## config.mk

```make
export PLATFORM = asap7
export DESIGN_NAME = cf_palette_loader
export DESIGN_NICKNAME = d
export VERILOG_FILES = /design/src/rtl/cf_palette_loader.sv
export SDC_FILE = /design/constraint.sdc
export NUM_CORES = 1
export LEC_CHECK = 0
export BUFFER_PORTS_ARGS = -buffer_cell BUFx4_ASAP7_75t_R
export CAP_MARGIN = 0
export CORE_MARGIN = 1.5
export CORE_UTILIZATION = 42
export CORNER = TC
export CTS_BUF_LIST = BUFx4_ASAP7_75t_R
export DETAILED_ROUTE_END_ITERATION = 10
export PLACE_DENSITY_LB_ADDON = 0.05
export SETUP_SLACK_MARGIN = 30.0
export SYNTH_ARGS = -nofsm -noshare
export SYNTH_HDL_FRONTEND = slang
export SYNTH_SLANG_ARGS = --single-unit
export TNS_END_PERCENT = 20
```

## constraint.sdc

```tcl
# times in ps, capacitances in fF
create_clock -name I_CLK -period 241 [get_ports I_CLK]
set_input_delay 48.2 -clock I_CLK [delete_from_list [all_inputs] [get_ports I_CLK]]
set_output_delay 48.2 -clock I_CLK [all_outputs]
set_load 2 [all_outputs]
```

## src/rtl/cf_palette_loader.sv

```systemverilog
// Palette loader and colour-file bus arbiter: streams 128 ROM bytes into BCPD/OCPD, stalling CPU colour-file accesses meanwhile.
// Optional CF_AUTOLOAD_EN: start one load automatically on the first idle cycle after reset.
module cf_palette_loader (
  input  logic        I_CLK,
  input  logic        I_RESET,
  input  logic        I_START,
  output logic        O_BUSY,
  output logic        O_DONE,
  output logic [6:0]  O_ROM_ADDR,
  input  logic [7:0]  I_ROM_DATA,
  input  logic [15:0] I_CPU_ADDR,
  input  logic [7:0]  I_CPU_DATA,
  input  logic        I_CPU_WE_L,
  output logic        O_CPU_STALL,
  output logic [15:0] O_CF_ADDR,
  output logic [7:0]  O_CF_DATA,
  output logic        O_CF_WE_L
);

  // Colour-file register map (matches memdef.vh)
  localparam logic [15:0] BCPS = 16'hFF68;
  localparam logic [15:0] BCPD = 16'hFF69;
  localparam logic [15:0] OCPS = 16'hFF6A;
  localparam logic [15:0] OCPD = 16'hFF6B;
  localparam logic [7:0]  SEL_IDX0_AUTOINC = 8'h80;

  typedef enum logic [2:0] {
    IDLE     = 3'd0,
    SEL_BG   = 3'd1,
    BG_DATA  = 3'd2,
    SEL_OBJ  = 3'd3,
    OBJ_DATA = 3'd4,
    DONE     = 3'd5
  } state_t;

  state_t      state_q, state_d;
  logic [5:0]  cnt_q, cnt_d;
  logic [6:0]  rom_addr_q, rom_addr_d;
  logic        start_eff;
  logic        cpu_hits_cf;

`ifdef CF_AUTOLOAD_EN
  logic autoload_q;

  always_ff @(posedge I_CLK) begin
    if (I_RESET) autoload_q <= 1'b1;
    else         autoload_q <= 1'b0;
  end

  assign start_eff = I_START | autoload_q;
`else
  assign start_eff = I_START;
`endif

  assign cpu_hits_cf = (I_CPU_ADDR >= BCPS) && (I_CPU_ADDR <= OCPD);

  always_ff @(posedge I_CLK) begin
    if (I_RESET) begin
      state_q    <= IDLE;
      cnt_q      <= 6'd0;
      rom_addr_q <= 7'd0;
    end else begin
      state_q    <= state_d;
      cnt_q      <= cnt_d;
      rom_addr_q <= rom_addr_d;
    end
  end

  // The ROM address always runs one byte ahead of the write being issued.
  always_comb begin
    state_d    = state_q;
    cnt_d      = cnt_q;
    rom_addr_d = rom_addr_q;
    case (state_q)
      IDLE: begin
        cnt_d      = 6'd0;
        rom_addr_d = 7'd0;
        if (start_eff) state_d = SEL_BG;
      end
      SEL_BG: begin
        state_d    = BG_DATA;
        cnt_d      = 6'd0;
        rom_addr_d = 7'd1;
      end
      BG_DATA: begin
        cnt_d = cnt_q + 6'd1;
        if (cnt_q == 6'd63) state_d = SEL_OBJ;
        else                rom_addr_d = rom_addr_q + 7'd1;
      end
      SEL_OBJ: begin
        state_d    = OBJ_DATA;
        cnt_d      = 6'd0;
        rom_addr_d = rom_addr_q + 7'd1;
      end
      OBJ_DATA: begin
        cnt_d      = cnt_q + 6'd1;
        rom_addr_d = rom_addr_q + 7'd1;
        if (cnt_q == 6'd63) state_d = DONE;
      end
      DONE: begin
        state_d    = IDLE;
        cnt_d      = 6'd0;
        rom_addr_d = 7'd0;
      end
      default: begin
        state_d    = IDLE;
        cnt_d      = 6'd0;
        rom_addr_d = 7'd0;
      end
    endcase
  end

  always_comb begin
    O_CF_ADDR   = I_CPU_ADDR;
    O_CF_DATA   = I_CPU_DATA;
    O_CF_WE_L   = I_CPU_WE_L;
    O_BUSY      = 1'b0;
    O_DONE      = 1'b0;
    O_CPU_STALL = 1'b0;
    case (state_q)
      SEL_BG: begin
        O_CF_ADDR   = BCPS;
        O_CF_DATA   = SEL_IDX0_AUTOINC;
        O_CF_WE_L   = 1'b0;
        O_BUSY      = 1'b1;
        O_CPU_STALL = cpu_hits_cf;
      end
      BG_DATA: begin
        O_CF_ADDR   = BCPD;
        O_CF_DATA   = I_ROM_DATA;
        O_CF_WE_L   = 1'b0;
        O_BUSY      = 1'b1;
        O_CPU_STALL = cpu_hits_cf;
      end
      SEL_OBJ: begin
        O_CF_ADDR   = OCPS;
        O_CF_DATA   = SEL_IDX0_AUTOINC;
        O_CF_WE_L   = 1'b0;
        O_BUSY      = 1'b1;
        O_CPU_STALL = cpu_hits_cf;
      end
      OBJ_DATA: begin
        O_CF_ADDR   = OCPD;
        O_CF_DATA   = I_ROM_DATA;
        O_CF_WE_L   = 1'b0;
        O_BUSY      = 1'b1;
        O_CPU_STALL = cpu_hits_cf;
      end
      DONE: begin
        O_DONE = 1'b1;
      end
      default: begin
        O_DONE = 1'b0;
      end
    endcase
  end

  assign O_ROM_ADDR = rom_addr_q;

endmodule
```

# Word level (Yosys, flattened, before mapping)
# Cells that the tools add are included.
[classes]
addsub = 2
magnitude_cmp = 2
eq_ne = 10
n_mux = 12
bitwise_logic = 1
n_reduce_logical = 8
[ops]
columns = ["op", "count"]
rows = [
  ["$pmux 16 s4", 1],
  ["$pmux 7 s3", 1],
  ["$ge 16x16->1 const B", 1],
  ["$le 16x16->1 const B", 1],
  ["$pmux 8 s2", 1],
  ["$pmux 3 s5", 1],
  ["$mux 3", 3],
  ["$ne 2x2->1 const B", 4],
  ["$reduce_or 2->1", 4],
  ["$add 7x1->7 const B", 1],
  ["$mux 7", 1],
  ["$add 6x1->6 const B", 1],
  ["$eq 3x2->1 const B", 2],
  ["$eq 3x3->1 const B", 2],
  ["$eq 6x6->1 const B", 1],
  ["$mux 1", 4],
  ["$reduce_or 4->1", 1],
  ["$eq 3x1->1 const B", 1],
  ["$logic_not 3->1", 1],
  ["$reduce_and 3->1", 1],
  ["$logic_and 1x1->1", 1],
  ["$not 1->1", 1],
]
[totals]
ff_bits = 16
out_inout_bits = 35
elab_cells = 38

# Logic depth before layout (Yosys ltp)
# Gate-level depths: netlist of the first run.
[depth]
word_depth = 4
ltp_mapped = 6
depth_no_buf = 5

# Worst setup path after synthesis of the first run
# Ideal clock, no wire load.
[synth_path]
kind = "flip-flop to output port"
from = "register state_q[1]"
to = "output port O_CF_ADDR[10]"
arrival_ps = 229.5
required_time_ps = 192.8
slack_ps = -36.7
path_stages_with_launch = 7
cell_sequence = "DFFHQNx1 BUFx2 NAND2x1 XNOR2x2 INVx1 BUFx2 OR2x2"
[synth_via]
elab_chain_len = 2
elab_cells_between_ends = 5
[synth_rtl]
columns = ["item", "line", "source"]
rows = [
  ["start, declared", "36", "state_t state_q, state_d;"],
  ["start signal, assigned", "63", "state_q <= state_d;"],
  ["$eq 3x3->1, or another cell as far along", "120", "case (state_q)"],
  ["$pmux 16 s4 *", "120", ""],
  ["end, declared", "15", "output logic [15:0] O_CF_ADDR,"],
]
# Every way passes the cells marked *; elsewhere a longest branch is shown, timed or not.

# Final worst setup path of the first run
[layout_path]
from = "register state_q[1]"
to = "output port O_CPU_STALL"
[layout_via]
elab_chain_len = 3
elab_cells_between_ends = 6
[layout_rtl]
columns = ["item", "line", "source"]
rows = [
  ["$eq 3x3->1, or another cell as far along", "120", ""],
  ["$reduce_or 4->1 (no source line) *", "--", ""],
  ["$mux 1 *", "120", ""],
  ["end, declared", "14", "output logic O_CPU_STALL,"],
]
# Marked as above.

==> results.json, run 1 <==
{
  "h-tree-depth": 1,
  "core_sq_um": 36.2,
  "drc": 0,
  "cts-buffers-inserted": 3,
  "wl_m3_um": 269,
  "end_kind": "output pin",
  "cp-start-kind": "flop",
  "synth-seq-area-share_pct": 29.6,
  "dp_cells": 267,
  "finalSetupViolCount": 32,
  "overflow": 0,
  "p_leak_nw": 32.0,
  "syn_area_sq_um": 15.8,
  "yosysMostFrequentCell": "INVx1",
  "violations": "setup timing",
  "yosysTopAreaCell": "DFFHQNx1",
  "io-pin-count": 71,
  "worst_ep_arrival_time_ps": 259,
  "nFillCells": 189,
  "diodes": 0,
  "ys.warnings.count": 1,
  "synth_top_area_share_pct": 29.6,
  "final_nets": 270,
  "die_w_um": 9.13,
  "ir_drop_mv": 3.72,
  "setup_slack_ps": -66.3,
  "avgSynthCellArea_sq_um": 0.113,
  "yosys_register_bits": 16,
  "ys_top_cells_by_count": "INVx1, DFFHQNx1, AND3x1, OR2x2, AO21x1",
  "ctsHoldBuffers": 0,
  "path_class": "flop to output pin",
  "die-area_sq_um": 83.3,
  "tns_ps": -1724,
  "drtAntennaViolNets": 0,
  "root_buffer": "BUFx4",
  "place_congestion": 0.548,
  "clkTransAtPathRegs_ps": 20,
  "grt_max_degree": 11,
  "drive_gt1_share_pct": 63.5,
  "fin_util_pct": 78.2,
  "finalHoldViolCount": 0,
  "async_flop_share_pct": 0,
  "slew_violations": 0,
  "dp_slack_ps": -17.1,
  "powerDensity_nw_per_um2": 10100,
  "die_h_um": 9.13,
  "synth_ff_type": "DFFHQNx1",
  "finClkSkew_ps": 1.46,
  "status": "finished with violations",
  "clock.fmax_mhz": 3250,
  "tightest_slew_ps": 45.0,
  "dp_hpwl_um": 414,
  "cts_tree": "built",
  "max_cap_viol_count": 0,
  "track_usage_pct": 6.94,
  "critPathMaxFanout": 3,
  "cts_sinks": 16,
  "wl_m2_um": 143,
  "required_ps": 193,
  "dr_wl_m4_um": 30,
  "fin_crit_ps": 307,
  "num_vias": 1695,
  "vias_per_cell": 6.12,
  "port_buffers": 70,
  "final_cells": 277,
  "finalPower_w": 0.000286,
  "area_growth_pct": 79.9,
  "synth_cells": 139,
  "grt_pass1_vias": 1716,
  "clock_path_buffers": 2,
  "maxSlewHeadroom_pct": 85.9,
  "drt-pass1-iter-count": 2,
  "clk_latency_ps": 50,
  "syn_nets": 175,
  "period_share_pct": 128,
  "synthTopCellsByArea": "DFFHQNx1, AND3x1, OR2x2",
  "drt_iter0_markers": 29,
  "synth.distinct_cells": 25,
  "rsz0062_at_grt": "yes",
  "start_util_pct": 43.5,
  "grt_first_pass_wirelength_um": 768,
  "wl_per_cell_um": 1.78,
  "worst_hold_path_type": "input pin to flop",
  "wl_um": 492,
  "num_rows": 22
}
[cell usage in the layout (no fill, tap or decap), types with 8 or more instances in the layout]
| master | instances |
|---|---|
| AND3x1 | 14 |
| AO21x1 | 10 |
| AO32x1 | 8 |
| BUFx3 | 17 |
| BUFx4 | 44 |
| BUFx4f | 11 |
| BUFx6f | 27 |
| DFFHQNx1 | 15 |
| INVx1 | 11 |
| OR2x2 | 14 |
[state kept, by name, indices dropped and copies added (netlist names)]
signal,cells
state_q,3
O_ROM_ADDR,7
cnt_q,6
[power by group]
group          total [W]  leakage, nW  internal (W)  switching, W
logic           0.000152         28.0     0.0000950     0.0000569
clock network  0.0000495        0.409     0.0000236     0.0000259
registers      0.0000847         3.57     0.0000817    0.00000296
[worst max-delay path: stages, from the launching register on]
cell      delay [ps]
DFFHQNx1          66
NAND2x2           20
XNOR2x2           45
INVx2             16
AND5x1            40
BUFx4f            21
[final cells by class]
| cell class | instances | area, sq um | share of cell area (%) |
|---|---|---|---|
| repair buffers | 96 | 10.9 | 38.4 |
| well taps | 44 | 1.28 | 4.52 |
| multi-input cells | 99 | 10.2 | 36.1 |
| clock inverters | 1 | 0.0583 | 0.206 |
| inverters | 18 | 0.904 | 3.19 |
| flip-flops and latches | 16 | 4.68 | 16.5 |
| clock buffers | 3 | 0.306 | 1.08 |
[routing by layer]
metal	share of wire [%]	GRT usage (%)
M2	29	11.4
M3	55	16.0
M4	6.1	2.33
M5	9.8	3.70
M6	0	0
M7	0	0
[final timing paths]
| check | startpoint | end | cells after the start | slack, ps |
|---|---|---|---|---|
| setup / recovery | state_q[1]$_SDFFE_PP0P_ | O_CPU_STALL | 5 | -66 |
| hold / removal | I_RESET | O_ROM_ADDR[3]$_SDFFE_PP0P_ | 3 | 32 |
| setup reg to reg | state_q[1]$_SDFFE_PP0P_ | O_ROM_ADDR[6]$_SDFFE_PP0P_ | 6 | -21 |
| hold reg to reg | O_ROM_ADDR[6]$_SDFFE_PP0P_ | O_ROM_ADDR[6]$_SDFFE_PP0P_ | 2 | 76 |
[what timing repair did]
item,4_1_cts,5_1_grt
pin swaps,9,12
cloned,1,0
hold endpoints to repair,0,0
setup buffers,0,5
setup endpoints to repair,45,47
resized for setup,55,12
[stage by stage]
| stage | area [sq um] | hold slack, ps |
|---|---|---|
| floorplan | 15.8 | 61.4 |
| global placement | 25.8 | 70.9 |
| detailed placement | 25.8 | 70.7 |
| CTS | 27.4 | 31.1 |
| global route | 28.4 | 30.7 |
| finish | 28.4 | 31.8 |
[cells by family after synthesis]
family	Yosys count	synth area share, %
buffers and inverters	24	7.77
AO/OA/AOI/OAI	34	23.3
AND/OR/NAND/NOR	61	35.2
flip-flops	16	29.6
XOR/XNOR	4	4.07
Power figures use the tool's default switching activity.
==> run 2: changes to the inputs <==
Settings changed: CORE_ASPECT_RATIO set to 2, CORE_UTILIZATION 42 to 47.
Clock period 241 ps to 290 ps, I/O delays scaled along.
==> run 2 against run 1 <==
  * The run still ends with setup timing unresolved
  * Sequential power down 17%
  * Non-clock buffer count down 11
  * Sequential share of layout area up 0.83 points
  * Via count down 2.2%
  * Setup slack better by 41 ps
  * Wire length up 4.1%
  * Global-route usage up 0.62 points
  * Register-to-register slack better by 28 ps
  * Cell count up 0.72%
  * Clock power down 23%
  * Critical path type unchanged
  * Largest power group unchanged
==> results.json, run 2 (synthesis results as in run 1) <==
{
  "status": "finished with violations",
  "violations": "setup timing",
  "reg2reg_setup_slack_ps": 7,
  "finalSetupViolCount": 28,
  "hold_path.startpoint": "I_RESET",
  "max_cap_viol_count": 0,
  "mostFrequentLayoutCells": "BUFx4, BUFx4f, DFFHQNx1, INVx1, BUFx6f",
  "grt_max_degree": 17,
  "finalPower_w": 0.000226,
  "worstHoldPathCells": 3,
  "powerDensity_nw_per_um2": 8410,
  "core_sq_um": 31.7,
  "slew_violations": 0,
  "dp_hpwl_um": 425,
  "root_buffer": "BUFx4",
  "largest_register_ffs": 7,
  "cts-buffers-inserted": 3,
  "final_cells": 279,
  "diodes": 0,
  "critPathSlowestCell": "DFFHQNx1",
  "die_w_um": 7.09,
  "ff2ff_path_depth": 6,
  "fin_util_pct": 84.9,
  "cp-start-kind": "flop",
  "drtAntennaViolNets": 0,
  "clock.fmax_mhz": 3170,
  "grt_pass1_vias": 1655,
  "crit_chain": "NAND2x2 > XNOR2x2 > INVx2 > AND5x1 > BUFx4f",
  "ctsHoldBuffers": 0,
  "start_util_pct": 49.7,
  "layout_commonest_cell": "BUFx4",
  "worstSetupPathDepth": 5,
  "finalHoldViolCount": 0,
  "critPathTopFamily": "flip-flops",
  "cts_sinks": 16,
  "finClkSkew_ps": 2.27,
  "rsz0062_at_grt": "yes",
  "path_buf_inv": 2,
  "worst_ep_arrival_time_ps": 257,
  "maxSlewHeadroom_pct": 80.8,
  "die-area_sq_um": 79.4,
  "path_class": "flop to output pin",
  "clk_latency_ps": 50,
  "required_ps": 232,
  "tightest_slew_ps": 61.5,
  "cts_tree": "built",
  "port_buffers": 70,
  "stdcell_area_sq_um": 26.9,
  "slowest_delay_ps": 67,
  "dp_slack_ps": 13.2,
  "dr_wl_m4_um": 37,
  "wl_per_cell_um": 1.84,
  "critPathMaxFanout": 3,
  "worstReg2RegEnd": "O_ROM_ADDR[5]$_SDFFE_PP0P_",
  "dr.max_layer_used": "M5",
  "grt_first_pass_wirelength_um": 775,
  "dp_cells": 271,
  "wl_m3_um": 282,
  "hold_end": "O_ROM_ADDR[3]$_SDFFE_PP0P_",
  "drt-pass1-iter-count": 2,
  "wl_um": 512,
  "setup_slack_ps": -25.3,
  "track_usage_pct": 7.56,
  "overflow": 0,
  "clkTransAtPathRegs_ps": 19,
  "h-tree-depth": 1,
  "final_nets": 259,
  "worst_hold_path_type": "input pin to flop",
  "p_leak_nw": 28.0,
  "drc": 0,
  "die_h_um": 11.2,
  "place_congestion": 0.562,
  "wl_m2_um": 141,
  "drive_gt1_share_pct": 57.9,
  "area_growth_pct": 70.8,
  "end_kind": "output pin",
  "r2r_start": "state_q[0]$_SDFFE_PP0P_",
  "fin_crit_ps": 315,
  "clock_path_buffers": 2,
  "critPathLaunch": "state_q[1]$_SDFFE_PP0P_",
  "drt_iter0_markers": 22,
  "ir_drop_mv": 2.29,
  "num_rows": 29,
  "num_vias": 1658,
  "vias_per_cell": 5.94,
  "place_area_sq_um": 25.1,
  "period_share_pct": 109,
  "io-pin-count": 71
}
-- run 2: per-layer routing --
| metal | global-route usage (%) | vias up |
|---|---|---|
| M7 | 0 | - |
| M2 | 11.0 | 824 |
| M6 | 0 | 0 |
| M5 | 4.32 | 0 |
| M1 | - | 660 |
| M3 | 18.5 | 121 |
| M4 | 2.21 | 53 |
-- run 2: cell type report --
cell class | count | area, sq um
Sequential cell | 16 | 4.67
Timing Repair Buffer | 85 | 9.45
Multi-Input combinational cell | 99 | 9.99
Clock buffer | 3 | 0.306
Inverter | 18 | 0.816
Fill cell | 148 | 4.80
Tap cell | 58 | 1.69
-- run 2: timing repair --
item | in CTS | in global routing
pin swaps | 7 | 9
setup buffers | 2 | 1
gates cloned | 0 | 2
endpoints found under the setup margin | 31 | 32
resized for setup | 22 | 25
-- run 2: how the worst max path moves through the flow --
stage / slack [ps] / end
global route: -32 / O_CPU_STALL
CTS: -23 / O_CF_DATA[7]
finish: -25 / O_CPU_STALL
global placement: 15 / O_CPU_STALL
floorplan: 17 / O_ROM_ADDR[2]$_SDFFE_PP0P_
detailed placement: 13 / O_CPU_STALL
-- run 2: stage by stage --
stage | hold slack (ps) | setup TNS (ps)
finish | 43.3 | -560
global route | 44.7 | -724
CTS | 43.4 | -395
detailed placement | 66.4 | 0
global placement | 65.7 | 0
floorplan | 63.5 | 0
-- run 2: power breakdown --
part	switching, W	internal, W
sequential	0.00000227	0.0000679
combinational	0.0000463	0.0000716
clock	0.0000195	0.0000188
total	0.0000681	0.000158
-- run 2: worst reg2reg max path, stage by stage, from the launching register on --
cell      delay [ps]
DFFHQNx1          64
BUFx3             39
INVx1             18
OR5x1             63
OA211x2           51
AND3x1            20
AO21x2            25
==> run 3: changes to the inputs <==
Settings changed: REMOVE_ABC_BUFFERS set to 1.
==> run 3 against run 2 <==
  * The run still ends with setup timing unresolved
  * Clock-buffer cell count unchanged
  * Fmax about the same
  * Critical path type unchanged
  * Non-clock buffer count up 1
  * Die area unchanged
  * Critical path depth unchanged
  * Largest power group unchanged
  * Register-to-register slack better by 5 ps
  * Largest cell class unchanged
  * Sequential share of layout area down 0.30 points
==> results.json, run 3 (synthesis results as in run 1) <==
{
  "status": "finished with violations",
  "violations": "setup timing",
  "finalSetupViolCount": 28,
  "finClkSkew_ps": 2.26,
  "slew_violations": 0,
  "overflow": 0,
  "area_growth_pct": 73.7,
  "die-area_sq_um": 79.4,
  "io-pin-count": 71,
  "setup_slack_ps": -25.1,
  "ir_drop_mv": 3.82,
  "r2r_start": "cnt_q[3]$_SDFF_PP0_",
  "start_util_pct": 49.7,
  "hold_end": "O_ROM_ADDR[3]$_SDFFE_PP0P_",
  "drtAntennaViolNets": 0,
  "finalPower_w": 0.000233,
  "grt_first_pass_wirelength_um": 846,
  "dr_wl_m4_um": 33,
  "drive_gt1_share_pct": 58.3,
  "h-tree-depth": 1,
  "ff2ff_path_depth": 5,
  "slowest_delay_ps": 59,
  "cts_tree": "built",
  "p_leak_nw": 28.5,
  "wl_um": 562,
  "fin_util_pct": 86.3,
  "dp_cells": 272,
  "tns_ps": -538,
  "worst_hold_path_type": "input pin to flop",
  "clkTransAtPathRegs_ps": 20,
  "cp-start-kind": "flop",
  "max_cap_viol_count": 0,
  "required_ps": 232,
  "diodes": 0,
  "drc": 0,
  "layout_commonest_cell": "BUFx4",
  "dp_hpwl_um": 454,
  "clock.fmax_mhz": 3170,
  "drt-pass1-iter-count": 2,
  "place_congestion": 0.561,
  "worstReg2RegEnd": "O_ROM_ADDR[2]$_SDFFE_PP0P_",
  "wl_m2_um": 146,
  "end_kind": "output pin",
  "hold_path.startpoint": "I_RESET",
  "die_w_um": 7.09,
  "ctsHoldBuffers": 0,
  "vias_per_cell": 6.18,
  "nFillCells": 129,
  "final_cells": 281,
  "fin_crit_ps": 315,
  "mostFrequentLayoutCells": "BUFx4, BUFx6f, INVx1, DFFHQNx1",
  "root_buffer": "BUFx4",
  "finalHoldViolCount": 0,
  "wl_m3_um": 337,
  "crit_chain": "NAND2x1 > XNOR2x2 > BUFx6f > AO32x1 > BUFx4f",
  "track_usage_pct": 8.49,
  "core_sq_um": 31.7,
  "port_buffers": 70,
  "grt_max_degree": 17,
  "critPathMaxFanout": 6,
  "reg2reg_setup_slack_ps": 12,
  "cts-buffers-inserted": 3,
  "clk_latency_ps": 51,
  "critPathSlowestCell": "DFFHQNx1",
  "die_h_um": 11.2,
  "worst_ep_arrival_time_ps": 257,
  "wl_per_cell_um": 2.00,
  "final_nets": 260,
  "num_vias": 1737,
  "num_rows": 29,
  "powerDensity_nw_per_um2": 8510,
  "largest_register_ffs": 7,
  "path_class": "flop to output pin",
  "rsz0062_at_grt": "yes",
  "drt_iter0_markers": 26,
  "maxSlewHeadroom_pct": 80.5,
  "period_share_pct": 109,
  "clock_path_buffers": 2,
  "grt_pass1_vias": 1754,
  "worstHoldPathCells": 3,
  "cts_sinks": 16,
  "tightest_slew_ps": 62.6
}
[run 3: cell types whose count changed in the layout (fill, tap and decap cells not counted), sizes merged]
cell,change
BUF,+1
INV,+1
[run 3: report_power, final]
| group | internal (W) | switching [W] | total, W |
|---|---|---|---|
| logic | 0.0000740 | 0.0000481 | 0.000122 |
| clock network | 0.0000196 | 0.0000216 | 0.0000412 |
| registers | 0.0000678 | 0.00000188 | 0.0000697 |
[run 3: worst max-delay path, delay by kind of cell (launching register included)]
kind / cells / cell delay (ps)
buf+inv: 2 / 44
xor+xnor: 1 / 47
simple gates: 1 / 24
flops: 1 / 59
compound gates: 1 / 32
[run 3: layout make-up]
type	count	area (sq um)	area share [%]
Clock buffer	3	0.306	1.12
Clock inverter	1	0.0583	0.213
Inverter	18	0.816	2.98
Multi-Input combinational cell	99	10.2	37.3
Sequential cell	16	4.67	17.0
Tap cell	58	1.69	6.18
Timing Repair Buffer	86	9.62	35.1
[run 3: routing by layer]
metal / vias up / part of all wire, % / track usage (%)
M4: 56 / 5.9 / 2.37
M6: 0 / 0 / 0
M5: 0 / 8.0 / 4.27
M7: - / 0 / 0
M1: 663 / - / -
M2: 895 / 26 / 12.3
M3: 123 / 60 / 21.4
[run 3: metrics by stage]
step	area, sq um	hold slack [ps]	setup slack, ps
3_5_place_dp	25.1	65.6	14.4
3_3_place_gp	25.1	65.2	13.7
4_1_cts	26.8	41.8	-19.8
6_report	27.4	41.5	-25.1
5_1_grt	27.4	43.4	-28.8
2_1_floorplan	15.3	63.5	-56.7
[run 3: worst max-delay path by stage]
stage,startpoint,endpoint,slack [ps],depth (start not counted)
2_1_floorplan,state_q[0]$_SDFFE_PP0P_,O_CPU_STALL,-57,4
3_3_place_gp,I_CPU_ADDR[15],O_CPU_STALL,14,5
3_5_place_dp,I_CPU_ADDR[15],O_CPU_STALL,14,5
4_1_cts,state_q[1]$_SDFFE_PP0P_,O_CF_DATA[7],-20,5
5_1_grt,state_q[0]$_SDFFE_PP0P_,O_CF_DATA[6],-29,5
6_report,state_q[0]$_SDFFE_PP0P_,O_CF_DATA[2],-25,5
[run 3: what timing repair did]
item	CTS	global route
setup buffers	1	2
cloned	2	0
resized for setup	46	8
setup endpoints to repair	32	32
pin swaps	8	9
